--- config.mk ---
export PLATFORM = ihp-sg13g2
export DESIGN_NAME = bcd_counter
export DESIGN_NICKNAME = d
export VERILOG_FILES = /design/src/rtl/bcd_counter.sv
export SDC_FILE = /design/constraint.sdc
export NUM_CORES = 1
export LEC_CHECK = 0
export BUFFER_PORTS_ARGS = -buffer_cell sg13g2_buf_2
export CELL_PAD_IN_SITES_DETAIL_PLACEMENT = 1
export CELL_PAD_IN_SITES_GLOBAL_PLACEMENT = 1
export CORE_MARGIN = 20
export CORE_UTILIZATION = 34
export CTS_BUF_LIST = sg13g2_buf_8
export CTS_CLUSTER_SIZE = 8
export DETAILED_ROUTE_END_ITERATION = 10
export HOLD_SLACK_MARGIN = 0.15
export PLACE_DENSITY = 0.84
export SLEW_MARGIN = 10
export SYNTH_ARGS = -nofsm -noshare
export SYNTH_HDL_FRONTEND = slang
export SYNTH_SLANG_ARGS = --single-unit
export TNS_END_PERCENT = 20
--- constraint.sdc ---
create_clock -name clk -period 1 [get_ports clk]
set_input_delay 0.05 -clock clk [delete_from_list [all_inputs] [get_ports clk]]
set_output_delay 0.05 -clock clk [all_outputs]
set_load 0.03 [all_outputs]
--- src/rtl/bcd_counter.sv ---
// Two-digit BCD up/down counter tile: load, clear, sticky wrap, terminal count.
// Ports: clk, rst_n (sync, active-low), ena, ui_in, uio_in in; uo_out, uio_out, uio_oe out.
module bcd_counter (
  input  logic       clk,
  input  logic       rst_n,
  input  logic       ena,
  input  logic [7:0] ui_in,
  output logic [7:0] uo_out,
  input  logic [7:0] uio_in,
  output logic [7:0] uio_out,
  output logic [7:0] uio_oe
);

  logic       cnt_en;
  logic       dir;
  logic       clr;
  logic       load;
  logic [3:0] ld_ones;
  logic [3:0] ld_tens;

  logic [3:0] ones_q, ones_d;
  logic [3:0] tens_q, tens_d;
  logic       wrap_q, wrap_d;
  logic       at_max;
  logic       at_min;
  logic       tc;

  assign cnt_en = ui_in[0];
  assign dir    = ui_in[1];
  assign clr    = ui_in[2];
  assign load   = ui_in[3];

  // Non-decimal nibbles load as zero so digits stay 0..9.
  assign ld_ones = (ui_in[7:4] > 4'd9) ? 4'd0 : ui_in[7:4];
  assign ld_tens = (uio_in[3:0] > 4'd9) ? 4'd0 : uio_in[3:0];

  assign at_max = (tens_q == 4'd9) && (ones_q == 4'd9);
  assign at_min = (tens_q == 4'd0) && (ones_q == 4'd0);

  always_comb begin
    ones_d = ones_q;
    tens_d = tens_q;
    wrap_d = wrap_q;
    if (ena) begin
      priority case (1'b1)
        clr: begin
          ones_d = 4'd0;
          tens_d = 4'd0;
          wrap_d = 1'b0;
        end
        load: begin
          ones_d = ld_ones;
          tens_d = ld_tens;
          wrap_d = 1'b0;
        end
        cnt_en: begin
          if (!dir) begin
            if (ones_q == 4'd9) begin
              ones_d = 4'd0;
              if (tens_q == 4'd9) begin
                tens_d = 4'd0;
                wrap_d = 1'b1;
              end else begin
                tens_d = tens_q + 4'd1;
              end
            end else begin
              ones_d = ones_q + 4'd1;
            end
          end else begin
            if (ones_q == 4'd0) begin
              ones_d = 4'd9;
              if (tens_q == 4'd0) begin
                tens_d = 4'd9;
                wrap_d = 1'b1;
              end else begin
                tens_d = tens_q - 4'd1;
              end
            end else begin
              ones_d = ones_q - 4'd1;
            end
          end
        end
        default: ;
      endcase
    end
  end

  always_ff @(posedge clk) begin
    if (!rst_n) begin
      ones_q <= 4'd0;
      tens_q <= 4'd0;
      wrap_q <= 1'b0;
    end else begin
      ones_q <= ones_d;
      tens_q <= tens_d;
      wrap_q <= wrap_d;
    end
  end

  // Flags the edge that is about to wrap, so only a real count edge qualifies.
  assign tc = ena & rst_n & cnt_en & ~clr & ~load &
              ((~dir & at_max) | (dir & at_min));

  assign uo_out  = {tens_q, ones_q};
  assign uio_out = {tc, wrap_q, 6'b0};
  assign uio_oe  = 8'hF0;

endmodule

== Yosys cells after proc, flatten, opt, wreduce, memory -nomap -nowiden ==
Index checks and enable logic that the tools add are counted.
Operators by class
  multiplexer cells: 24
  reduce and logical (&&, ||, !) cells: 10
  shifts and indexed selects: 0
  bitwise operators: 11
  equality and inequality tests: 4
  $lt $le $gt $ge: 2
  divide/modulo/power cells: 0
  multipliers: 0
  add/subtract/negate cells: 4
Operator list (count)
  $mux 4: 16
  $add 4x1->4 const B: 2
  $eq 4x4->1 const B: 2
  $gt 4x4->1 const B: 2
  $logic_not 4->1: 2
  $mux 1: 8
  $ne 4x1->1 const B: 2
  $reduce_bool 4->1: 2
  $sub 4x1->4 const B: 2
  $and 1x1->1: 7
  $reduce_and 6->1: 1
  $reduce_and 4->1: 1
  $not 1->1: 3
  $reduce_bool 3->1: 1
  $logic_and 1x1->1: 2
  $reduce_and 2->1: 1
  $or 1x1->1: 1
Word-level totals
  output and inout bits: 24
  flip-flop bits (word level): 9
  memory bits (writable): 0
  word-level logic and storage cells: 58
  memories kept: 0
  bits of input ports: 19
  bits in read-only memories: 0
  latch bits: 0

== Depth between registers and ports, before layout ==
Gate-level depths: netlist (run 1).
  word-level depth: 7
  depth in mapped cells: 7
  depth with buffers taken out: 5

== Worst setup path after synthesis (run 1) ==
No wires, ideal clock.
  path kind: flip-flop to flip-flop
  start: register ones_q[0]
  end: register wrap_q
  cell stages (with the launch flop): 7
  clock period less this slack: 1.128 ns
  slack: -0.128 ns
  arrival: 0.990 ns
  buffers on the path: 1
  cell sequence: dfrbpq_1 buf_8 nand3b_1 o21ai_1 a21o_1 nand4_1 a221oi_1
Between the ends
  longest elaborated chain between the ends: 3
Ends and longest elaborated chain
  from (decl): RTL line 21  | logic [3:0] ones_q, ones_d;
  from (signal assigned): RTL line 94  | ones_q <= ones_d;
  $logic_not 4->1 or $eq 4x4->1 (tied branches): RTL line 70, 58
  $ne 4x1->1 (no line) or $reduce_bool 4->1 (tied branches)
  $reduce_and 6->1 (no line) (*)
  to (signal assigned): RTL line 96  | wrap_q <= wrap_d;
  to (decl): RTL line 23  | logic wrap_q, wrap_d;
Every way passes the cells marked *; elsewhere a longest branch is shown, timed or not.
A chain may end at the register's enable or synchronous reset.

== Worst setup path in the final report (run 1) ==
  start: register ones_q[0]
  end: register tens_q[3]
Between the ends
  longest elaborated chain between the ends: 3
Ends and longest elaborated chain
  $logic_not 4->1 or $eq 4x4->1 (tied branches): RTL line 70, 58
  $ne 4x1->1 (no line) or $reduce_bool 4->1 (tied branches)
  $reduce_and 4->1 (no line) (*)
  to (signal assigned): RTL line 95  | tens_q <= tens_d;
  to (decl): RTL line 22  | logic [3:0] tens_q, tens_d;
Marks and branches as above.

==> results of run 1 <==
## worst max-delay path: cells and delay by family, from the launching register on
kind	cells	cell delay, ns
buffers and inverters	1	0.12
AND/OR/NAND/NOR	2	0.27
AO/OA/AOI/OAI	3	0.34
flip-flops	1	0.18
## state kept, by name, indices dropped and copies added, names as in the netlist
name and count:
wrap_q 1, ones_q 4, tens_q 4
## power breakdown
part / internal, mW / switching, mW
registers: 0.517 / 0.0147
clock network: 0.224 / 0.112
logic: 0.120 / 0.215
total: 0.860 / 0.341
## layout by cell type (no fill, tap or decap), types with 3 or more instances in the layout
master    instances
dfrbpq_2          3
o21ai_1          14
nand3_1           4
xnor2_1           4
nor3_2            4
a22oi_1           4
dfrbpq_1          6
a21oi_1          15
nor4_1            3
a21o_1            3
inv_1            15
nor2_1            7
nand4_1           3
nor3_1            6
buf_2            30
or2_1             3
tielo            10
nand2_1           8
buf_8             3
buf_1            16
a221oi_1          8
tiehi            13
nand2b_1          4
nor2b_1           6
## cell type report
class                      count  share of cell area [%]
clock buffer                   3                    2.98
tie                           23                    7.04
clock inverter                 1                   0.230
inverter                      14                    3.21
multi-input combinational    109                    48.7
sequential                     9                    18.8
timing repair buffer          50                    19.0
## worst paths after layout
path | from | end | slack, ns
worst max-delay path | ones_q[0] | tens_q[3] | -0.06
worst min-delay path | uio_in[1] | tens_q[1] | 0.15
worst max register to register | ones_q[0] | tens_q[3] | -0.06
worst min register to register | wrap_q | wrap_q | 0.31
## stage by stage
step	setup slack, ns	hold WS [ns]	cell area, sq um
finish	-0.0589	0.153	2370
CTS	-0.0163	0.152	2320
global placement	0.00108	0.245	2150
global route	-0.114	0.162	2370
detailed placement	-0.0297	0.252	2150
floorplan	-0.0415	0.134	1990
## per-layer routing
| layer | GRT usage, % | vias up | routed length [um] |
|---|---|---|---|
| Metal5 | 0 | - | 12 |
| Metal4 | 0 | 2 | 189 |
| Metal3 | 9.13 | 39 | 2430 |
| Metal2 | 15.4 | 608 | 2920 |
| Metal1 | - | 623 | - |
## cell families (layout without fill, tap and decap cells)
| logic type | count (synthesis) | in the layout | share of synthesized area (%) |
|---|---|---|---|
| XOR/XNOR | 4 | 4 | 3.17 |
| multiplexers | 2 | 2 | 2.08 |
| buffers and inverters | 38 | 68 | 15.8 |
| flip-flops | 9 | 9 | 24.1 |
| AO/OA/AOI/OAI | 46 | 46 | 26.1 |
| other | 2 | 23 | 0.792 |
| AND/OR/NAND/NOR | 57 | 57 | 27.9 |
## repair_timing
item                                   in CTS  in global routing
hold buffers                                2                  0
pin swaps                                   4                  3
setup buffers                               2                  1
resized for setup                           9                  9
gates cloned                                0                  0
endpoints found under the hold margin       4                  0
setup endpoints to repair                   7                  9
==> results.ini, run 1 <==
[timing]
setup_ws_ns = -0.0589
hold_violations = 0
period_minus_slack_ns = 1.06
fmax_mhz = 944
drv_fanout = 0
fin_skew_ns = 0.00307
tns_ns = -0.115
finalCritPeriodShare_pct = 106
grt_setup_unrepaired = yes
final_max_slew_viol_count = 0
worst_pin_slew_ns = 0.300
slew_headroom_pct = 88.0
setup_violations = 4

[worst_setup_path]
cp_slowest_stage_delay_ns = 0.18
crit_chain = nand2b_1 -> o21ai_1 -> buf_1 -> a21oi_2 -> nor4_2 -> a221oi_1
critPathCaptureType = register
cp_slowest_cell = dfrbpq_2
required_ns = 0.99
startpoint_type = register
critPathKind = register to register
critical_path_arrival_ns = 1.05
crit_fanout = 3
r2r_cells = 6

[final_layout]
antenna_cells = 0
final_nets = 229
area_growth_pct = 29.4
num-fill-cells = 398
seqCellArea_sq_um = 446
drive_gt1_share_pct = 23.9
multi_input_area_sq_um = 1160
utilization_pct = 47.8
fin_cells = 209

[logic_synthesis]
synth_top_cell_by_area = dfrbpq_1
ys_seq_area_share_pct = 24.1
syn_area_per_cell_sq_um = 11.6
synthTopCellsByCount = buf_1 (21), a21oi_1 (17), inv_1 (14), o21ai_1 (14), nor3_1 (10)
synth_most_common_cell = buf_1
synth_cell_types = 27
ys.warnings.count = 1
synth_cells = 158
synth_top_area_share_pct = 24.1
ys_seq_elements = 9
syn_area_sq_um = 1830
synthTopCellsByArea = dfrbpq_1 (24%), a21oi_1 (8.4%), buf_1 (8.3%)
ys.flop_type = dfrbpq_1

[pwr]
vdd_ir_drop_max_v = 0.00311
leakagePower_nw = 147
power_mw = 1.20
cellPowerDensity_nw_per_um2 = 507

[global_routing]
overflow = 0
antenna_found_initial = 0
grt_pass1_wl_um = 8390
grt_max_degree = 9
grt_pass1_vias = 1315
track_usage_pct = 5.94

[clock_tree]
clock-root-buffer = buf_8
clk_pin_slew_ns = 0.03
cts_buffers = 3
htreeDepth = 1
clk_path_buf_depth = 2
insertion_delay_ns = 0.13
cts_tree = done
clock_sinks = 9

[detailed_routing]
post_drt_wl_per_cell_um = 26.6
viasPerCell = 6.09
finalWirelength_um = 5550
dr_total_vias = 1272
final_antenna_net_count = 0
drtIter0Drc = 72
drc = 0
first_pass_iters = 4

[floorplan]
initial_utilization_pct = 36.9
rows = 18
boundaryPins = 43
fp.dieArea_sq_um = 12900
core_sq_um = 4960
die-width_um = 113
die_h_um = 113
taps = 0

[placement]
port_buffers = 24
place.gp.congestion = 0.543
dp_hpwl_um = 4240
dp.cells = 200

[status]
violations = setup timing
status = complete, but fails checks

[hold_path]
holdCritPathClass = input port to register
holdPathStages = 3

[flow_run]
drv_cap = 0

Note: power is estimated with default switching activity, not from simulation.
==> inputs of run 2 (changes only) <==
- ABC_AREA: not set -> 1
- CORE_UTILIZATION: 34 -> 32
==> results.ini, run 2 <==
[timing]
period_minus_slack_ns = 0.994
drv_fanout = 0
hold_violations = 0
final_max_slew_viol_count = 0
finalCritPeriodShare_pct = 99.4
slew_headroom_pct = 93.3
setup_violations = 0
grt_setup_unrepaired = yes
worst_pin_slew_ns = 0.169
fin_skew_ns = 0.00125
fmax_mhz = 1010

[logic_synthesis]
ys.flop_type = dfrbpq_1
synthTopCellsByArea = dfrbpq_1 (28%), nand2_1 (13%), o21ai_1 (9.2%)
ys_seq_area_share_pct = 27.9
synth_top_cell_by_area = dfrbpq_1
ys_seq_elements = 9
synth_top_area_share_pct = 27.9
syn_area_sq_um = 1580
synth_cell_types = 21
synthTopCellsByCount = nand2_1 (29), nor2_1 (19), buf_1 (16), inv_1 (16), o21ai_1 (16)
synth_most_common_cell = nand2_1
ys.warnings.count = 1
synth_cells = 149
syn_area_per_cell_sq_um = 10.6

[clock_tree]
clk_pin_slew_ns = 0.03
insertion_delay_ns = 0.13
clock-root-buffer = buf_8
clk_path_buf_depth = 2
cts_tree = done
htreeDepth = 1
clock_sinks = 9
cts_buffers = 3

[final_layout]
antenna_cells = 0
utilization_pct = 47.8
fin_area_sq_um = 2140
final_nets = 218
area_growth_pct = 35.5
layout_common_cells = buf_2 (25), nand2_1 (22), inv_1 (16), o21ai_1 (16)
drive_gt1_share_pct = 32.3
final_common_cell = buf_2
top_regs = ones_q (4), tens_q (4), wrap_q (1)

[worst_setup_path]
required_ns = 1.01
critical_path_arrival_ns = 1.00
startpoint_type = register
critPathKind = register to register
critPathCaptureType = register
r2r_cells = 8
crit_fanout = 5

[detailed_routing]
viasPerCell = 5.18
final_antenna_net_count = 0
dr_total_vias = 1025
first_pass_iters = 4
finalWirelength_um = 4480
post_drt_wl_per_cell_um = 22.6
drtIter0Drc = 32
drc = 0

[hold_path]
holdCritPathClass = input port to register
holdPathStages = 3

[global_routing]
grt_pass1_vias = 1108
overflow = 0
grt_pass1_wl_um = 6700
grt_max_degree = 9
track_usage_pct = 4.99
antenna_found_initial = 0

[pwr]
p_sw_share_pct = 27.8
clkPwrFrac_pct = 28.0
leakagePower_nw = 132
power_mw = 1.17
vdd_ir_drop_max_v = 0.0153
seq_power_share_pct = 46.1
switching_power_mw = 0.326
cellPowerDensity_nw_per_um2 = 549
p_comb_share_pct = 25.9
cellInternalPower_mw = 0.847

[placement]
dpl_cell_area_sq_um = 1930
port_buffers = 24
dp_hpwl_um = 3600
place.gp.congestion = 0.536

[floorplan]
initial_utilization_pct = 35.3
taps = 0
fp.dieArea_sq_um = 12200
die-width_um = 110
rows = 17
boundaryPins = 43
core_sq_um = 4470
die_h_um = 110

[status]
status = finished, final reports clean

[flow_run]
drv_cap = 0

-- run 2: cell types whose count changed in the layout (fill, tap and decap cells not counted), moves of 4 or more --
cell / delta
buf_2: -5
nand2_2: +10
dfrbpq_1: -4
nor2_1: +6
a221oi_1: -7
nor2_2: +5
nor3_1: -5
nand2_1: +14
nor2b_1: -6
dfrbpq_2: +4
-- run 2: cells by family after synthesis --
family / after synthesis / synth area share (%)
DFF: 9 / 27.9
buffers and inverters: 36 / 15.1
other: 2 / 0.920
and+or+nand+nor: 63 / 31.2
AOI/OAI and AO/OA: 36 / 22.2
xor gates and xnor gates: 3 / 2.76
-- run 2: area by class of cell --
class,count,area (sq um)
Timing Repair Buffer,41,368
Sequential cell,9,454
Multi-Input combinational cell,102,960
Tie cell,23,167
Fill cell,369,2330
Clock buffer,3,70.8
Inverter,19,114
Clock inverter,1,5.44
-- run 2: per-layer routing --
layer	global-route usage, %	wire length [um]
Metal4	0	65
Metal3	7.53	1980
Metal5	0	0
Metal2	13.2	2440
-- run 2: path summary, 6_finish.rpt --
kind | startpoint | end | slack, ns
max | ones_q[1] | tens_q[1] | 0.006
min | ui_in[7] | ones_q[3] | 0.16
max reg2reg | ones_q[1] | tens_q[1] | 0.006
min reg2reg | wrap_q | wrap_q | 0.28
-- run 2: critical path, cell delays in order (launching register included) --
cell and delay, ns:
dfrbpq_2 0.20, nor2_2 0.07, nand3_1 0.13, nand2_2 0.06
nand2_2 0.06, a21oi_2 0.13, buf_1 0.11, o21ai_1 0.06
nor2_1 0.05
-- run 2: repair_timing --
action | 4_1_cts | 5_1_grt
hold endpoints to repair | 1 | 0
setup endpoints to repair | 2 | 7
hold buffers | 1 | 0
pin swaps | 0 | 8
setup buffers | 0 | 2
gates resized for setup | 2 | 24
-- run 2: per-stage QoR --
step                      worst slack [ns]  std cells   TNS, ns  hold slack [ns]
final                              0.00640        198         0            0.162
after global routing               -0.0778        198    -0.354            0.178
after global placement              0.0401        191         0            0.245
after floorplan                    0.00322        170         0            0.164
after detailed placement           0.00134        191         0            0.248
after CTS                         -0.00995        196  -0.00995            0.160
-- run 2: power groups by stage --
stage	clock network, mW	logic, mW	registers (mW)
6_report	0.329	0.304	0.541
5_1_grt	0.341	0.335	0.543
4_1_cts	0.331	0.279	0.536
3_5_place_dp	0	0.272	0.538
3_3_place_gp	0	0.263	0.537
2_1_floorplan	0	0.168	0.558
==> inputs of run 3 (changes only) <==
- clock period: 1 -> 0.9 ns (I/O delays scaled with it)
==> results.ini, run 3 (synthesis gave the netlist of run 2 again) <==
[global_routing]
track_usage_pct = 6.22
antenna_found_initial = 0
grt_max_degree = 9
overflow = 0
grt_pass1_vias = 1231
grt_pass1_wl_um = 8410

[floorplan]
die_h_um = 110
core_sq_um = 4470
boundaryPins = 43
fp.dieArea_sq_um = 12200
initial_utilization_pct = 35.3
die-width_um = 110
rows = 17
taps = 0

[worst_setup_path]
critical_path.startpoint = ones_q[1]
cp.buffers_inverters = 0
crit_end = tens_q[2]
r2r_start = ones_q[1]
r2r_cells = 8
startpoint_type = register
required_ns = 0.90
crit_chain = nor2_2 -> nand3_1 -> nand2_2 -> nand2_2 -> a21oi_2 -> nand2_1 -> nor2_1 -> nor2_1
critPathKind = register to register
critical_path_arrival_ns = 1.03
cp_top_family = simple AND/OR/NAND/NOR gates
r2r_setup_slack_ns = -0.13
critPathCaptureType = register
cp_slowest_cell = dfrbpq_2
critical_path_depth = 8
r2r-end = tens_q[2]
cp_slowest_stage_delay_ns = 0.21
crit_fanout = 5

[placement]
port_buffers = 24
dp.cells = 202
place_ws_ns = -0.0936
place.gp.congestion = 0.551
dp_hpwl_um = 3830

[detailed_routing]
dr_total_vias = 1136
final_antenna_net_count = 0
post_drt_wl_per_cell_um = 25.4
drtIter0Drc = 60
first_pass_iters = 4
finalWirelength_um = 5430
drc = 0
viasPerCell = 5.31

[timing]
tns_ns = -0.836
drv_fanout = 0
finalCritPeriodShare_pct = 115
grt_setup_unrepaired = yes
final_max_slew_viol_count = 0
fin_skew_ns = 0.000303
setup_violations = 8
fmax_mhz = 969
slew_headroom_pct = 87.3
worst_pin_slew_ns = 0.318
hold_violations = 0
period_minus_slack_ns = 1.03
setup_ws_ns = -0.132

[final_layout]
top_regs = ones_q (4), tens_q (4), wrap_q (1)
final_nets = 234
area_growth_pct = 44.9
fin_cells = 214
drive_gt1_share_pct = 32.2
antenna_cells = 0
final_common_cell = buf_1
layout_common_cells = buf_1 (27), buf_2 (26), nand2_1 (23), o21ai_1 (16), nor2_1 (14)
utilization_pct = 51.2

[clock_tree]
cts_buffers = 3
insertion_delay_ns = 0.12
clock-root-buffer = buf_8
cts_tree = done
clk_path_buf_depth = 2
clock_sinks = 9
htreeDepth = 1
clk_pin_slew_ns = 0.03

[pwr]
p_sw_share_pct = 28.3
vdd_ir_drop_max_v = 0.0167
leakagePower_nw = 120
switching_power_mw = 0.380
seq_power_share_pct = 44.6
cellInternalPower_mw = 0.962
power_mw = 1.34
clkPwrFrac_pct = 26.6
cellPowerDensity_nw_per_um2 = 587
p_comb_share_pct = 28.8

[status]
status = complete, but fails checks
violations = setup timing

[hold_path]
holdPathStages = 3
holdCritPathClass = input port to register

[flow_run]
drv_cap = 0

run 3: metrics by stage:
stage                     cell area, sq um  hold WS [ns]
after CTS                             2240         0.150
after global placement                2020         0.244
after global routing                  2290         0.167
final                                 2290         0.148
after detailed placement              2020         0.239
after floorplan                       1740         0.159
run 3: power by group through the flow:
stage	Combinational, mW	Clock (mW)	Sequential (mW)
after floorplan	0.188	0	0.623
after global placement	0.313	0	0.595
after detailed placement	0.327	0	0.597
after CTS	0.359	0.359	0.596
after global routing	0.426	0.375	0.600
final	0.386	0.357	0.599
run 3: metal layers:
metal,track usage [%],up-vias,wire (um)
Metal1,-,580,-
Metal2,17.2,522,3060
Metal3,8.68,34,2190
Metal4,0.196,0,188
Metal5,0,-,0
run 3: worst min path at each step:
| stage | startpoint | endpoint | slack [ns] |
|---|---|---|---|
| after floorplan | ui_in[4] | ones_q[0] | 0.16 |
| after global placement | rst_n | tens_q[0] | 0.24 |
| after detailed placement | ui_in[4] | ones_q[0] | 0.24 |
| after CTS | ui_in[5] | ones_q[1] | 0.15 |
| after global routing | ui_in[5] | ones_q[1] | 0.17 |
| final | ui_in[5] | ones_q[1] | 0.15 |
run 3: worst min-delay path, delay by kind of cell:
| kind | cells | cell delay (ns) |
|---|---|---|
| buf+inv | 1 | 0.06 |
| compound gates | 2 | 0.12 |
run 3: layout make-up:
| cell class | count | area [sq um] |
|---|---|---|
| Tie cell | 23 | 167 |
| Fill cell | 368 | 2180 |
| Clock inverter | 1 | 5.44 |
| Inverter | 19 | 123 |
| Sequential cell | 9 | 452 |
| Timing Repair Buffer | 57 | 512 |
| Multi-Input combinational cell | 102 | 958 |
| Clock buffer | 3 | 70.8 |
run 3: timing repair:
action                                  in CTS  in global routing
endpoints found under the setup margin       9                  9
pin swaps                                    5                  2
hold buffers                                 2                  0
endpoints found under the hold margin        2                  0
setup buffers                                3                  3
gates resized for setup                     20                  7
